## src/rtl/raid_pkg.sv

```systemverilog
// Shared types and constants for the RAID rebuild controller:
// controller states, error codes and the legal disk health encodings.
package raid_pkg;

  typedef enum logic [2:0] {
    S_IDLE,
    S_ISSUE,
    S_WAIT_DATA,
    S_WAIT_WR,
    S_NEXT,
    S_DONE
  } state_t;

  localparam logic [1:0] ERR_NONE    = 2'b00;
  localparam logic [1:0] ERR_DISK    = 2'b01;
  localparam logic [1:0] ERR_TIMEOUT = 2'b10;
  localparam logic [1:0] ERR_ABORT   = 2'b11;

  // Exactly one disk may be failed; these are the only rebuildable patterns.
  localparam logic [2:0] DS_LEGAL_A = 3'b110;
  localparam logic [2:0] DS_LEGAL_B = 3'b101;
  localparam logic [2:0] DS_LEGAL_C = 3'b011;

  function automatic logic disk_stat_legal(input logic [2:0] ds);
    return (ds == DS_LEGAL_A) || (ds == DS_LEGAL_B) || (ds == DS_LEGAL_C);
  endfunction

endpackage

```

## src/rtl/raid_rebuild_ctrl.sv

```systemverilog
// Sequences one rebuild pass over NUM_BLOCKS addresses: read a block, wait for
// the reconstructed write, advance. Every output is a flop.
module raid_rebuild_ctrl
  import raid_pkg::*;
#(
  parameter int NUM_BLOCKS = 4,
  parameter int TIMEOUT    = 15
) (
  input  logic       clk,
  input  logic       reset,
  input  logic       start,
  input  logic [2:0] disk_stat,
  input  logic       abort,
  input  logic       rd_data_valid,
  input  logic       wr_done,
  output logic       rd_start,
  output logic       rd_next,
  output logic [2:0] disk_stat_out,
  output logic [7:0] cur_addr,
  output logic       busy,
  output logic       done,
  output logic       error,
  output logic [1:0] err_code
);

  localparam int         CW        = (TIMEOUT < 2) ? 1 : $clog2(TIMEOUT + 1);
  localparam logic [7:0] LAST_ADDR = 8'(NUM_BLOCKS - 1);
  localparam logic [CW-1:0] CNT_LAST = CW'(TIMEOUT - 1);

  state_t        r_state;
  logic [CW-1:0] r_wait_cnt;

  logic w_last;
  logic w_timeout;

  assign w_last    = (cur_addr == LAST_ADDR);
  // True in the TIMEOUT-th cycle spent waiting; the awaited event still wins.
  assign w_timeout = (r_wait_cnt == CNT_LAST);

  always_ff @(posedge clk) begin
    if (reset) begin
      r_state       <= S_IDLE;
      r_wait_cnt    <= '0;
      rd_start      <= 1'b0;
      rd_next       <= 1'b0;
      disk_stat_out <= '0;
      cur_addr      <= '0;
      busy          <= 1'b0;
      done          <= 1'b0;
      error         <= 1'b0;
      err_code      <= ERR_NONE;
    end else begin
      rd_start <= 1'b0;
      rd_next  <= 1'b0;
      done     <= 1'b0;

      if (busy && abort) begin
        r_state    <= S_IDLE;
        r_wait_cnt <= '0;
        busy       <= 1'b0;
        error      <= 1'b1;
        err_code   <= ERR_ABORT;
      end else begin
        case (r_state)
          S_IDLE: begin
            if (start) begin
              if (disk_stat_legal(disk_stat)) begin
                r_state       <= S_ISSUE;
                disk_stat_out <= disk_stat;
                cur_addr      <= '0;
                error         <= 1'b0;
                err_code      <= ERR_NONE;
                busy          <= 1'b1;
                rd_start      <= 1'b1;
              end else begin
                error    <= 1'b1;
                err_code <= ERR_DISK;
              end
            end
          end

          S_ISSUE: begin
            r_state    <= S_WAIT_DATA;
            r_wait_cnt <= '0;
          end

          S_WAIT_DATA: begin
            if (rd_data_valid) begin
              r_state    <= S_WAIT_WR;
              r_wait_cnt <= '0;
            end else if (w_timeout) begin
              r_state    <= S_IDLE;
              r_wait_cnt <= '0;
              busy       <= 1'b0;
              error      <= 1'b1;
              err_code   <= ERR_TIMEOUT;
            end else begin
              r_wait_cnt <= r_wait_cnt + CW'(1);
            end
          end

          S_WAIT_WR: begin
            if (wr_done) begin
              r_wait_cnt <= '0;
              if (w_last) begin
                r_state <= S_DONE;
                done    <= 1'b1;
              end else begin
                r_state <= S_NEXT;
                rd_next <= 1'b1;
              end
            end else if (w_timeout) begin
              r_state    <= S_IDLE;
              r_wait_cnt <= '0;
              busy       <= 1'b0;
              error      <= 1'b1;
              err_code   <= ERR_TIMEOUT;
            end else begin
              r_wait_cnt <= r_wait_cnt + CW'(1);
            end
          end

          S_NEXT: begin
            r_state    <= S_WAIT_DATA;
            r_wait_cnt <= '0;
            cur_addr   <= cur_addr + 8'd1;
          end

          S_DONE: begin
            r_state <= S_IDLE;
            busy    <= 1'b0;
          end

          default: begin
            r_state <= S_IDLE;
            busy    <= 1'b0;
          end
        endcase
      end
    end
  end

endmodule

```

## config.mk

```make
export PLATFORM = ihp-sg13g2
export DESIGN_NAME = raid_rebuild_ctrl
export DESIGN_NICKNAME = d
export VERILOG_FILES = /design/src/rtl/raid_pkg.sv /design/src/rtl/raid_rebuild_ctrl.sv
export SDC_FILE = /design/constraint.sdc
export NUM_CORES = 1
export LEC_CHECK = 0
export BUFFER_PORTS_ARGS = -buffer_cell sg13g2_buf_2
export CAP_MARGIN = 30
export CELL_PAD_IN_SITES_DETAIL_PLACEMENT = 2
export CELL_PAD_IN_SITES_GLOBAL_PLACEMENT = 2
export CORE_MARGIN = 22
export CORE_UTILIZATION = 38
export CTS_BUF_LIST = sg13g2_buf_8
export CTS_CLUSTER_DIAMETER = 60
export DETAILED_ROUTE_END_ITERATION = 8
export GPL_TIMING_DRIVEN = 0
export PLACE_DENSITY = 0.81
export SYNTH_ARGS = -nofsm -noshare
export SYNTH_HDL_FRONTEND = slang
export SYNTH_SLANG_ARGS = --single-unit
```

## constraint.sdc

```tcl
create_clock -name clk -period 1.29 [get_ports clk]
set_clock_uncertainty 0.1 [all_clocks]
set_input_delay 0.3225 -clock clk [delete_from_list [all_inputs] [get_ports clk]]
set_output_delay 0.3225 -clock clk [all_outputs]
set_load 0.05 [all_outputs]
```

[Word-level counts from Yosys, hierarchy flattened]
Cells that the tools add are included.
Operators by class
  add/subtract/negate cells: 2
  equality and inequality tests: 16
  bitwise gates (word level): 6
  multiplexer cells: 37
  reductions and logical operators: 16
Operator list (number)
  1-bit two-way mux: 16
  8-bit two-way mux: 2
  8-bit one-hot mux with 2 select lines: 1
  3-bit two-way mux: 5
  4-bit two-way mux: 3
  3-bit one-hot mux with 4 select lines: 1
  4-bit one-hot mux with 3 select lines: 1
  4-bit AND reduction: 3
  2-bit two-way mux: 5
  3-bit by 2-bit == test with 1-bit output, second input constant: 3
  3-bit == test, second input constant: 3
  3-bit != test, second input constant: 3
  8-bit by 1-bit adder with 8-bit output, second input constant: 1
  8-bit by 2-bit == test with 1-bit output, second input constant: 1
  2-bit != test, second input constant: 4
  4-bit OR reduction: 2
  1-bit NOT: 6
  2-bit one-hot mux with 3 select lines: 1
  5-bit AND reduction: 1
  4-bit by 1-bit adder with 4-bit output, second input constant: 1
  4-bit == test, second input constant: 1
  1-bit one-hot mux with 4 select lines: 1
  4-bit nonzero test: 1
  2-bit OR reduction: 2
  8 further kinds: 9
Storage, ports and cells
  logic and storage cells: 87
  bits of input ports: 9
  register bits: 25

[Depth between registers and ports, before layout]
Gate-level depths: netlist (run 1).
  word-level depth: 7
  depth in mapped cells: 5
  gate-level depth less buffers: 4

[Least setup slack after synthesis (run 1)]
No wires, ideal clock.
  path kind: reg2reg
  start point: reg cur_addr[0]
  end point: reg cur_addr[7]
  library setup time: 123 ps
  period minus slack after synthesis: 1151 ps
  required time: 1067 ps
  stages on the path, launching flop included: 5
  buffers on the path: 0
  setup slack: 139 ps
  arrival: 928 ps
  path through: dfrbpq_1 and4_1 nand4_1 mux2_1 o21ai_1
Between the ends
  longest elaborated chain between the ends: 2
RTL lines
  from (decl): line raid_rebuild_ctrl.sv:19  | output logic [7:0] cur_addr,
  from (signal assigned): line raid_rebuild_ctrl.sv:126  | cur_addr <= cur_addr + 8'd1;
  8-bit by 1-bit adder with 8-bit output: line raid_rebuild_ctrl.sv:126
  8-bit one-hot mux with 2 select lines: line raid_rebuild_ctrl.sv:64  | case (r_state)
No other way between the ends.
A chain may end at the register's enable or synchronous reset.

[Worst setup path after layout (run 1)]
  start point: reg r_state[0]
  end point: reg r_wait_cnt[1]
Between the ends
  longest elaborated chain between the ends: 3
  elaborated cells on any way between the ends: 7
RTL lines
  from (decl): line raid_rebuild_ctrl.sv:30  | state_t r_state;
  from (signal assigned): line raid_rebuild_ctrl.sv:42  | r_state <= S_IDLE;
  from (signal assigned): line raid_rebuild_ctrl.sv:58  | r_state <= S_IDLE;
  from (signal assigned): line raid_rebuild_ctrl.sv:68  | r_state <= S_ISSUE;
  3-bit == test or 3-bit by 1-bit == test with 1-bit output (tied branches): line raid_rebuild_ctrl.sv:64
  2-bit OR reduction (no source line)
  4-bit one-hot mux with 3 select lines or 3-bit nonzero test (tied branches)
  to (signal assigned): line raid_rebuild_ctrl.sv:98  | r_wait_cnt <= r_wait_cnt + CW'(1);
  to (signal assigned): line raid_rebuild_ctrl.sv:119  | r_wait_cnt <= r_wait_cnt + CW'(1);
  to (decl): line raid_rebuild_ctrl.sv:31  | logic [CW-1:0] r_wait_cnt;
Several ways; a longest one is shown, not always the timed one.

==> results of run 1 <==
==> per-layer routing <==
metal	wire length [µm]	global-route usage	vias up	share of wire
Metal2	3707	0.1406	710	0.54
Metal3	3049	0.08478	18	0.44
Metal1	-	-	802	-
Metal4	110	0	0	0.016
Metal5	0	0	-	0
==> how the worst min path moves through the flow <==
stage                                           from                         end  slack (ns)
final                       err_code[0]$_SDFFE_PP0P_    err_code[0]$_SDFFE_PP0P_        0.20
after global routing        err_code[0]$_SDFFE_PP0P_    err_code[0]$_SDFFE_PP0P_        0.22
after CTS                   err_code[0]$_SDFFE_PP0P_    err_code[0]$_SDFFE_PP0P_        0.20
after detailed placement    err_code[0]$_SDFFE_PP0P_    err_code[0]$_SDFFE_PP0P_        0.19
after global placement      err_code[0]$_SDFFE_PP0P_    err_code[0]$_SDFFE_PP0P_        0.19
after floorplan           r_wait_cnt[3]$_SDFFE_PP0P_  r_wait_cnt[3]$_SDFFE_PP0P_        0.20
==> where the power goes <==
group / internal (mW) / switching, mW / total, mW
Clock: 0.294 / 0.206 / 0.500
Combinational: 0.115 / 0.161 / 0.276
Sequential: 1.08 / 0.0117 / 1.09
==> logic make-up (layout without fill, tap and decap cells) <==
group | after synthesis | in the layout
AND/OR/NAND/NOR | 95 | 95
AO/OA/AOI/OAI | 38 | 38
flip-flops | 25 | 25
buffers and inverters | 14 | 64
multiplexers | 6 | 6
XOR/XNOR | 4 | 4
other | 1 | 25
==> tightest hold or removal path: cells and delay by family (launching register included) <==
family	cells	cell delay, ns
AO/OA/AOI/OAI	1	0.05
flip-flops	1	0.17
AND/OR/NAND/NOR	1	0.04
==> state kept, by name, summed over array words and instances, names as in the netlist <==
name / cells
done: 1
busy: 1
rd_start: 1
r_state: 3
disk_stat_out: 3
rd_next: 1
r_wait_cnt: 4
err_code: 2
cur_addr: 8
error: 1
==> metrics by stage <==
step                power (mW)  area [µm²]  setup WS (ns)
global route             1.939        3576       -0.03126
finish                   1.870        3576        0.04659
CTS                      1.871        3520       0.001778
floorplan                1.273        3012         0.1388
global placement         1.335        3248        -0.1404
detailed placement       1.348        3313        -0.2595
==> final cells by class <==
cell class                 count  area (µm²)  share of cell area
sequential                    25        1225              0.3425
tie                           25       181.4             0.05074
multi-input combinational    143        1486              0.4155
inverter                       7       39.92             0.01116
buffer                         7       105.2             0.02943
clock buffer                   5       117.9             0.03298
timing repair buffer          42       404.6              0.1131
clock inverter                 3       16.33            0.004566
==> placed cells by master (no fill, tap or decap), types with 6 or more instances in the layout <==
cell type  synthesis  final
nand3_1           14     14
nand2_1           12     11
buf_8              1      8
a221oi_1           7      7
a21oi_1            8      8
buf_2              0     29
nor2b_1           14     14
inv_1              7      9
o21ai_1           19     19
nor2_1             9      8
nor3_1             7      7
tiehi              1     25
nand2b_1           8      7
nand4_1            6      6
dfrbpq_1          25     25
buf_1              5     14
==> timing repair <==
action	in CTS	in global routing
hold buffers	0	0
setup buffers	6	2
resized for setup	7	5
endpoints found under the hold margin	0	0
setup endpoints to repair	17	17
pin swaps	4	2
==> synthesized netlist by cell type (6+ instances only) <==
library cell  instances
dfrbpq_1             25
o21ai_1              19
nand3_1              14
nor2b_1              14
nand2_1              12
nor2_1                9
a21oi_1               8
nand2b_1              8
a221oi_1              7
inv_1                 7
nor3_1                7
nand4_1               6
==> flow_summary.json, run 1 <==
{
  "drv_slew": 0,
  "hp-class": "flop to flop",
  "fmax_mhz": 804.2,
  "die_w_um": 130.4,
  "reg2reg_from": "r_state[0]$_SDFFE_PP0P_",
  "fillers": 485,
  "power_density_nw_per_um2": 523.0,
  "instances_no_fill": 257,
  "clock_latency_ns": 0.14,
  "yosysTopAreaCellShare": 0.4316,
  "peakVddDrop_mv": 5.298,
  "hold_violations": 0,
  "gr-total-overflow": 0,
  "relSlewSlack": 0.8841,
  "clock_sinks": 25,
  "synthSimpleGateAreaFrac": 0.3178,
  "critPathMaxStageDelay_ns": 0.21,
  "grt_pass1_wl_um": 10700,
  "row_count": 22,
  "cp_slowest_cell": "dfrbpq_1",
  "synthTopCellsByArea": "dfrbpq_1 (43%), o21ai_1 (6.1%), nand3_1 (4.5%)",
  "startpoint_type": "flop",
  "yosysWarnings": 1,
  "synth_area_um2": 2838,
  "drt_wl_total_um": 6867,
  "floorplan.initialDensity": 0.3972,
  "rsz0062_at_grt": "yes",
  "vias": 1530,
  "whs_path_depth": 2,
  "synth_top_cell_by_area": "dfrbpq_1",
  "grt_max_degree": 9,
  "crit_end": "r_wait_cnt[1]$_SDFFE_PP0P_",
  "io_buffer_count": 26,
  "path_clk_slew_ns": 0.03,
  "nNetsFinal": 265,
  "vias_per_cell": 5.953,
  "drtPass1Iterations": 4,
  "drv_fanout": 0,
  "core_area_um2": 7145,
  "synth.avg_cell_area_um2": 15.51,
  "finalCriticalPeriod_ns": 1.243,
  "cts_buffers": 5,
  "tightest_slew_ns": 0.2905,
  "crit_buf_inv": 2,
  "htree_levels": 2,
  "regToRegSetupSlack_ns": 0.05,
  "drc": 0,
  "crit_cells": 6,
  "cp.required_ns": 1.20,
  "die_y_um": 130.4,
  "synth_flop_cell": "dfrbpq_1",
  "post-dp-hpwl_um": 5241,
  "timing.hold.ws_ns": 0.1983,
  "min_period_over_period": 0.9639,
  "place.gp.congestion": 0.5050,
  "r2r-end": "r_wait_cnt[1]$_SDFFE_PP0P_",
  "tap_cells": 0,
  "first_global_vias": 1643,
  "grt_util_all_layers": 0.05462,
  "cts_root_buffer": "buf_8",
  "setup_viol": 0,
  "cpLargestDelayFamily": "simple AND/OR/NAND/NOR gates",
  "synthToLayoutAreaGrowth_pct": 26.02,
  "cp_max_fo": 8,
  "die_area_um2": 17010,
  "cap_violations": 0,
  "outcome": "complete, no violations",
  "p_leak_nw": 231.4,
  "crit_chain": "buf_16 > buf_4 > mux2_2 > nor2_2 > nand3b_1 > a221oi_1",
  "synthMuxAreaShare": 0.03900,
  "antenna_left": 0,
  "setup.worst_path.end_class": "flop",
  "drive_gt1_frac": 0.1946,
  "synth_compound_gate_area_share": 0.1381,
  "drtIter0Drc": 68,
  "cts_tree": "done",
  "synth_xor_area_frac": 0.02046,
  "dp.cells": 242,
  "antenna_found_initial": 0,
  "critPathKind": "flop to flop",
  "finish.utilization": 0.5005,
  "tns_ns": 0,
  "netlist_instances": 183,
  "worstPathArrival_ns": 1.15,
  "n_antenna_cell": 0,
  "wl_per_cell_um": 26.72,
  "synth_seq_area_share": 0.4316,
  "synth_cell_types": 33,
  "ys_seq_elements": 25,
  "crit_start": "r_state[0]$_SDFFE_PP0P_",
  "clockBufferDepth": 2,
  "synth_comb_area_leader": "simple AND/OR/NAND/NOR gates",
  "io_pins": 27,
  "r2r_cells": 6
}
Power figures use the tool's default switching activity.
==> run 2: changes to the inputs <==
- CORE_ASPECT_RATIO: not set -> 0.8
- SLEW_MARGIN: not set -> 20
==> run 2 against run 1 <==
Flip-flop and latch count unchanged. Combinational power up 3%. Sequential power about the same. Global-route usage is 0.59 points higher. Highest routed layer unchanged.
==> flow_summary.json, run 2 (synthesis results as in run 1) <==
{
  "htree_levels": 2,
  "multi_input_area_um2": 1481,
  "power.total_mw": 1.880,
  "cts_buffers": 5,
  "seqPwrFrac": 0.583,
  "tightest_slew_ns": 0.2982,
  "grt_util_all_layers": 0.06055,
  "combPwrFrac": 0.151,
  "gr-total-overflow": 0,
  "swShare": 0.2045,
  "setup_viol": 0,
  "finalCriticalPeriod_ns": 1.237,
  "tap_cells": 0,
  "grt_use_metal4": 0,
  "cts_tree": "done",
  "hold_violations": 0,
  "cap_violations": 0,
  "cpLargestDelayFamily": "buffers and inverters",
  "drv_fanout": 0,
  "drv_slew": 0,
  "path_clk_slew_ns": 0.03,
  "min_period_over_period": 0.9585,
  "grt_pass1_wl_um": 11530,
  "peakVddDrop_mv": 8.379,
  "top_usage_layer": "Metal2",
  "fillers": 490,
  "largest_register_ffs": 8,
  "dr_wl_metal3_um": 3084,
  "vias": 1597,
  "grtUsagemetal3": 0.08808,
  "synthToLayoutAreaGrowth_pct": 27.56,
  "regArea_um2": 1227,
  "n_antenna_cell": 0,
  "worstPathArrival_ns": 1.15,
  "core_area_um2": 7294,
  "first_global_vias": 1687,
  "place.gp.congestion": 0.4772,
  "die_area_um2": 17060,
  "clkPwrFrac": 0.266,
  "row_count": 20,
  "top_regs": "cur_addr: 8 flops, r_wait_cnt: 4 flops",
  "hp-class": "flop to flop",
  "io_pins": 27,
  "drtPass1Iterations": 4,
  "antenna_left": 0,
  "antenna_found_initial": 0,
  "fmax_mhz": 808.7,
  "vias_per_cell": 6.072,
  "p_leak_nw": 239.7,
  "power_switching_mw": 0.3845,
  "nNetsFinal": 271,
  "wl_metal2_um": 4160,
  "setup_ws_ns": 0.05350,
  "die_w_um": 140.6,
  "outcome": "complete, no violations",
  "relSlewSlack": 0.8811,
  "clockBufferDepth": 2,
  "drt_wl_total_um": 7316,
  "drive_gt1_frac": 0.1939,
  "clock_latency_ns": 0.14,
  "wl_per_cell_um": 27.82,
  "die_y_um": 121.3,
  "final_cell_mix": "buf_2 (28), tiehi (25), dfrbpq_1 (24)",
  "critPathKind": "flop to flop",
  "top_register": "cur_addr",
  "clock_sinks": 25,
  "finish.utilization": 0.4963,
  "drtIter0Drc": 87,
  "critPathMaxStageDelay_ns": 0.21,
  "io_buffer_count": 26,
  "power_density_nw_per_um2": 519.3,
  "cts_root_buffer": "buf_8",
  "crit_buf_inv": 3,
  "dpl_worst_slack_ns": -0.3517,
  "grtUsagemetal2": 0.1652,
  "cp_max_fo": 8,
  "post-dp-hpwl_um": 5600,
  "grt_max_degree": 9,
  "dr_wl_metal4_um": 71,
  "cp_slowest_cell": "dfrbpq_1",
  "p_int_mw": 1.495,
  "startpoint_type": "flop",
  "final_common_cell": "buf_2",
  "drc": 0,
  "cp.required_ns": 1.21,
  "setup.worst_path.end_class": "flop",
  "floorplan.initialDensity": 0.3891,
  "crit_chain": "buf_2 > buf_4 > a221oi_1 > buf_1 > nor3_1 > o21ai_1"
}
[run 2: metrics by stage]
| stage | TNS, ns | hold slack, ns | instances | cell area (µm²) |
|---|---|---|---|---|
| 6_report | 0 | 0.2006 | 263 | 3620 |
| 3_3_place_gp | -0.9566 | 0.1877 | 233 | 3248 |
| 4_1_cts | 0 | 0.2039 | 260 | 3576 |
| 5_1_grt | -0.002363 | 0.2341 | 263 | 3620 |
| 3_5_place_dp | -3.545 | 0.1954 | 242 | 3313 |
| 2_1_floorplan | 0 | 0.1988 | 207 | 3012 |
[run 2: final timing paths]
path | from | endpoint | slack [ns] | cells after the start
worst max-delay path | r_state[2]$_SDFFE_PP0P_ | cur_addr[2]$_SDFFE_PP0P_ | 0.05 | 6
worst min register to register | err_code[0]$_SDFFE_PP0P_ | err_code[0]$_SDFFE_PP0P_ | 0.20 | 2
worst max register to register | r_state[2]$_SDFFE_PP0P_ | cur_addr[2]$_SDFFE_PP0P_ | 0.05 | 6
worst min-delay path | err_code[0]$_SDFFE_PP0P_ | err_code[0]$_SDFFE_PP0P_ | 0.20 | 2
[run 2: power groups by stage]
stage	clock [mW]	sequential, mW	combinational (mW)
final	0.499	1.10	0.285
after global routing	0.541	1.10	0.306
after CTS	0.516	1.10	0.275
after detailed placement	0	1.11	0.246
after global placement	0	1.10	0.231
after floorplan	0	1.13	0.139
[run 2: layout make-up]
class | count | area share
Buffer | 7 | 0.02957
Multi-Input combinational cell | 143 | 0.4090
Clock buffer | 5 | 0.03258
Clock inverter | 3 | 0.004511
Tie cell | 25 | 0.05013
Inverter | 7 | 0.01103
Sequential cell | 25 | 0.3388
Timing Repair Buffer | 48 | 0.1243
[run 2: routing by layer]
| layer | vias to the layer above | share of wire |
|---|---|---|
| Metal4 | 0 | 0.0097 |
| Metal3 | 20 | 0.42 |
| Metal2 | 759 | 0.57 |
| Metal5 | - | 0 |
| Metal1 | 818 | - |
[run 2: worst register-to-register path, stage delays in order, from the launching register on]
cell      delay (ns)
dfrbpq_1        0.21
buf_2           0.12
buf_4           0.13
a221oi_1        0.05
buf_1           0.19
nor3_1          0.21
o21ai_1         0.11
[run 2: timing repair]
action                                  CTS  global route
pin swaps                                 7             6
endpoints found under the setup margin   18            17
setup buffers                            10             3
hold buffers                              0             0
resized for setup                         9             6
==> run 3: changes to the inputs <==
- clock period: 1.29 -> 1.2 ns (I/O delays scaled with it)
==> run 3 against run 2 <==
Hold slack barely moved. Utilization rose by 0.90 points. Sequential power rose by 7%. Cell count rose by 1.5%. Combinational power rose by 10%. Critical path type is now primary input to flop. Highest routed layer unchanged.
==> flow_summary.json, run 3 (synthesis results as in run 1) <==
{
  "outcome": "complete, no violations",
  "top_regs": "cur_addr: 8 flops, r_wait_cnt: 4 flops",
  "drive_gt1_frac": 0.2172,
  "cp.required_ns": 1.12,
  "cts_root_buffer": "buf_8",
  "place.gp.congestion": 0.4772,
  "startpoint_type": "primary input",
  "gr-total-overflow": 0,
  "n_antenna_cell": 0,
  "wl_metal2_um": 4146,
  "drc": 0,
  "floorplan.initialDensity": 0.3891,
  "setup_viol": 0,
  "dr_wl_metal4_um": 291,
  "peakVddDrop_mv": 7.564,
  "htree_levels": 2,
  "ctsHoldBuffers": 0,
  "hold_violations": 0,
  "die_y_um": 121.3,
  "place_area_um2": 3313,
  "multi_input_area_um2": 1490,
  "relSlewSlack": 0.9116,
  "row_count": 20,
  "clkPwrFrac": 0.264,
  "dr_wl_metal3_um": 3208,
  "tightest_slew_ns": 0.2217,
  "timing.hold.ws_ns": 0.2002,
  "post-dp-hpwl_um": 5600,
  "io_buffer_count": 26,
  "nNetsFinal": 275,
  "combPwrFrac": 0.155,
  "hp-class": "flop to flop",
  "swShare": 0.2062,
  "drtIter0Drc": 90,
  "cp_max_fo": 6,
  "fillers": 496,
  "worstPathArrival_ns": 1.09,
  "die_area_um2": 17060,
  "top_layer": "Metal4",
  "final_cell_area_um2": 3685,
  "final_cell_mix": "buf_2 (32), tiehi (25), dfrbpq_1 (22)",
  "fmax_mhz": 856.5,
  "largest_register_ffs": 8,
  "finalCriticalPeriod_ns": 1.168,
  "drtPass1Iterations": 4,
  "grt_pass1_wl_um": 11870,
  "p_leak_nw": 235.5,
  "synthToLayoutAreaGrowth_pct": 29.86,
  "power_density_nw_per_um2": 551.4,
  "cts_tree": "done",
  "setup.worst_path.end_class": "flop",
  "tns_ns": 0,
  "clockBufferDepth": 2,
  "clock_latency_ns": 0.14,
  "power_switching_mw": 0.4191,
  "p_int_mw": 1.613,
  "drv_fanout": 0,
  "final_common_cell": "buf_2",
  "core_area_um2": 7294,
  "min_period_over_period": 0.9730,
  "clock_sinks": 25,
  "cts_buffers": 5,
  "vias_per_cell": 6.094,
  "path_clk_slew_ns": 0.03,
  "drt_wl_total_um": 7646,
  "grt_max_degree": 9,
  "io_pins": 27,
  "die_w_um": 140.6,
  "antenna_left": 0,
  "top_register": "cur_addr",
  "wl_per_cell_um": 28.64,
  "regArea_um2": 1230,
  "seqPwrFrac": 0.581,
  "grt_util_all_layers": 0.06230,
  "first_global_vias": 1720,
  "antenna_found_initial": 0,
  "vias": 1627,
  "critPathKind": "primary input to flop",
  "drv_slew": 0,
  "cap_violations": 0,
  "tap_cells": 0
}
==> run 3: cell types whose count changed in the layout (fill, tap and decap cells not counted), sizes merged <==
cell and change:
buf +4
==> run 3: power by group through the flow <==
stage	sequential (mW)	clock, mW	combinational, mW
3_5_place_dp	1.19	0	0.265
5_1_grt	1.18	0.580	0.342
4_1_cts	1.18	0.555	0.306
2_1_floorplan	1.22	0	0.149
3_3_place_gp	1.19	0	0.249
6_report	1.18	0.537	0.314
==> run 3: cell type report <==
cell class | count | area share
flip-flops and latches | 25 | 0.3338
clock buffers | 5 | 0.03200
multi-input cells | 143 | 0.4042
inverters | 7 | 0.01083
plain buffers | 4 | 0.008863
tie cells | 25 | 0.04924
clock inverters | 3 | 0.004431
repair buffers | 55 | 0.1566
==> run 3: final timing paths <==
path / startpoint / to / slack (ns) / cells past startpoint
worst max-delay path: disk_stat[2] / disk_stat_out[1]$_SDFFE_PP0P_ / 0.03 / 5
worst min-delay path: err_code[0]$_SDFFE_PP0P_ / err_code[0]$_SDFFE_PP0P_ / 0.20 / 2
worst max register to register: r_state[0]$_SDFFE_PP0P_ / r_wait_cnt[1]$_SDFFE_PP0P_ / 0.05 / 5
worst min register to register: err_code[0]$_SDFFE_PP0P_ / err_code[0]$_SDFFE_PP0P_ / 0.20 / 2
==> run 3: through the flow <==
stage	setup slack (ns)	power (mW)	std cells	utilization
5_1_grt	-0.03754	2.106	267	0.5052
6_report	0.03244	2.032	267	0.5052
3_5_place_dp	-0.4417	1.453	242	0.4542
3_3_place_gp	-0.2166	1.436	233	0.4453
4_1_cts	0.001658	2.040	263	0.4975
2_1_floorplan	0.04878	1.369	207	-
==> run 3: timing repair <==
item	in CTS	in global routing
endpoints found under the hold margin	0	0
pin swaps	11	9
resized for setup	16	12
setup buffers	13	7
endpoints found under the setup margin	20	23
==> run 3: critical path, stage by stage <==
cell	delay [ns]
buf_2	0.08
xnor2_1	0.11
mux2_2	0.19
nor3_2	0.20
mux2_1	0.21
==> run 3: routing by layer <==
| metal | GRT usage | vias to the layer above |
|---|---|---|
| Metal1 | - | 824 |
| Metal2 | 0.1724 | 762 |
| Metal3 | 0.08891 | 41 |
| Metal4 | 0 | 0 |
| Metal5 | 0 | - |
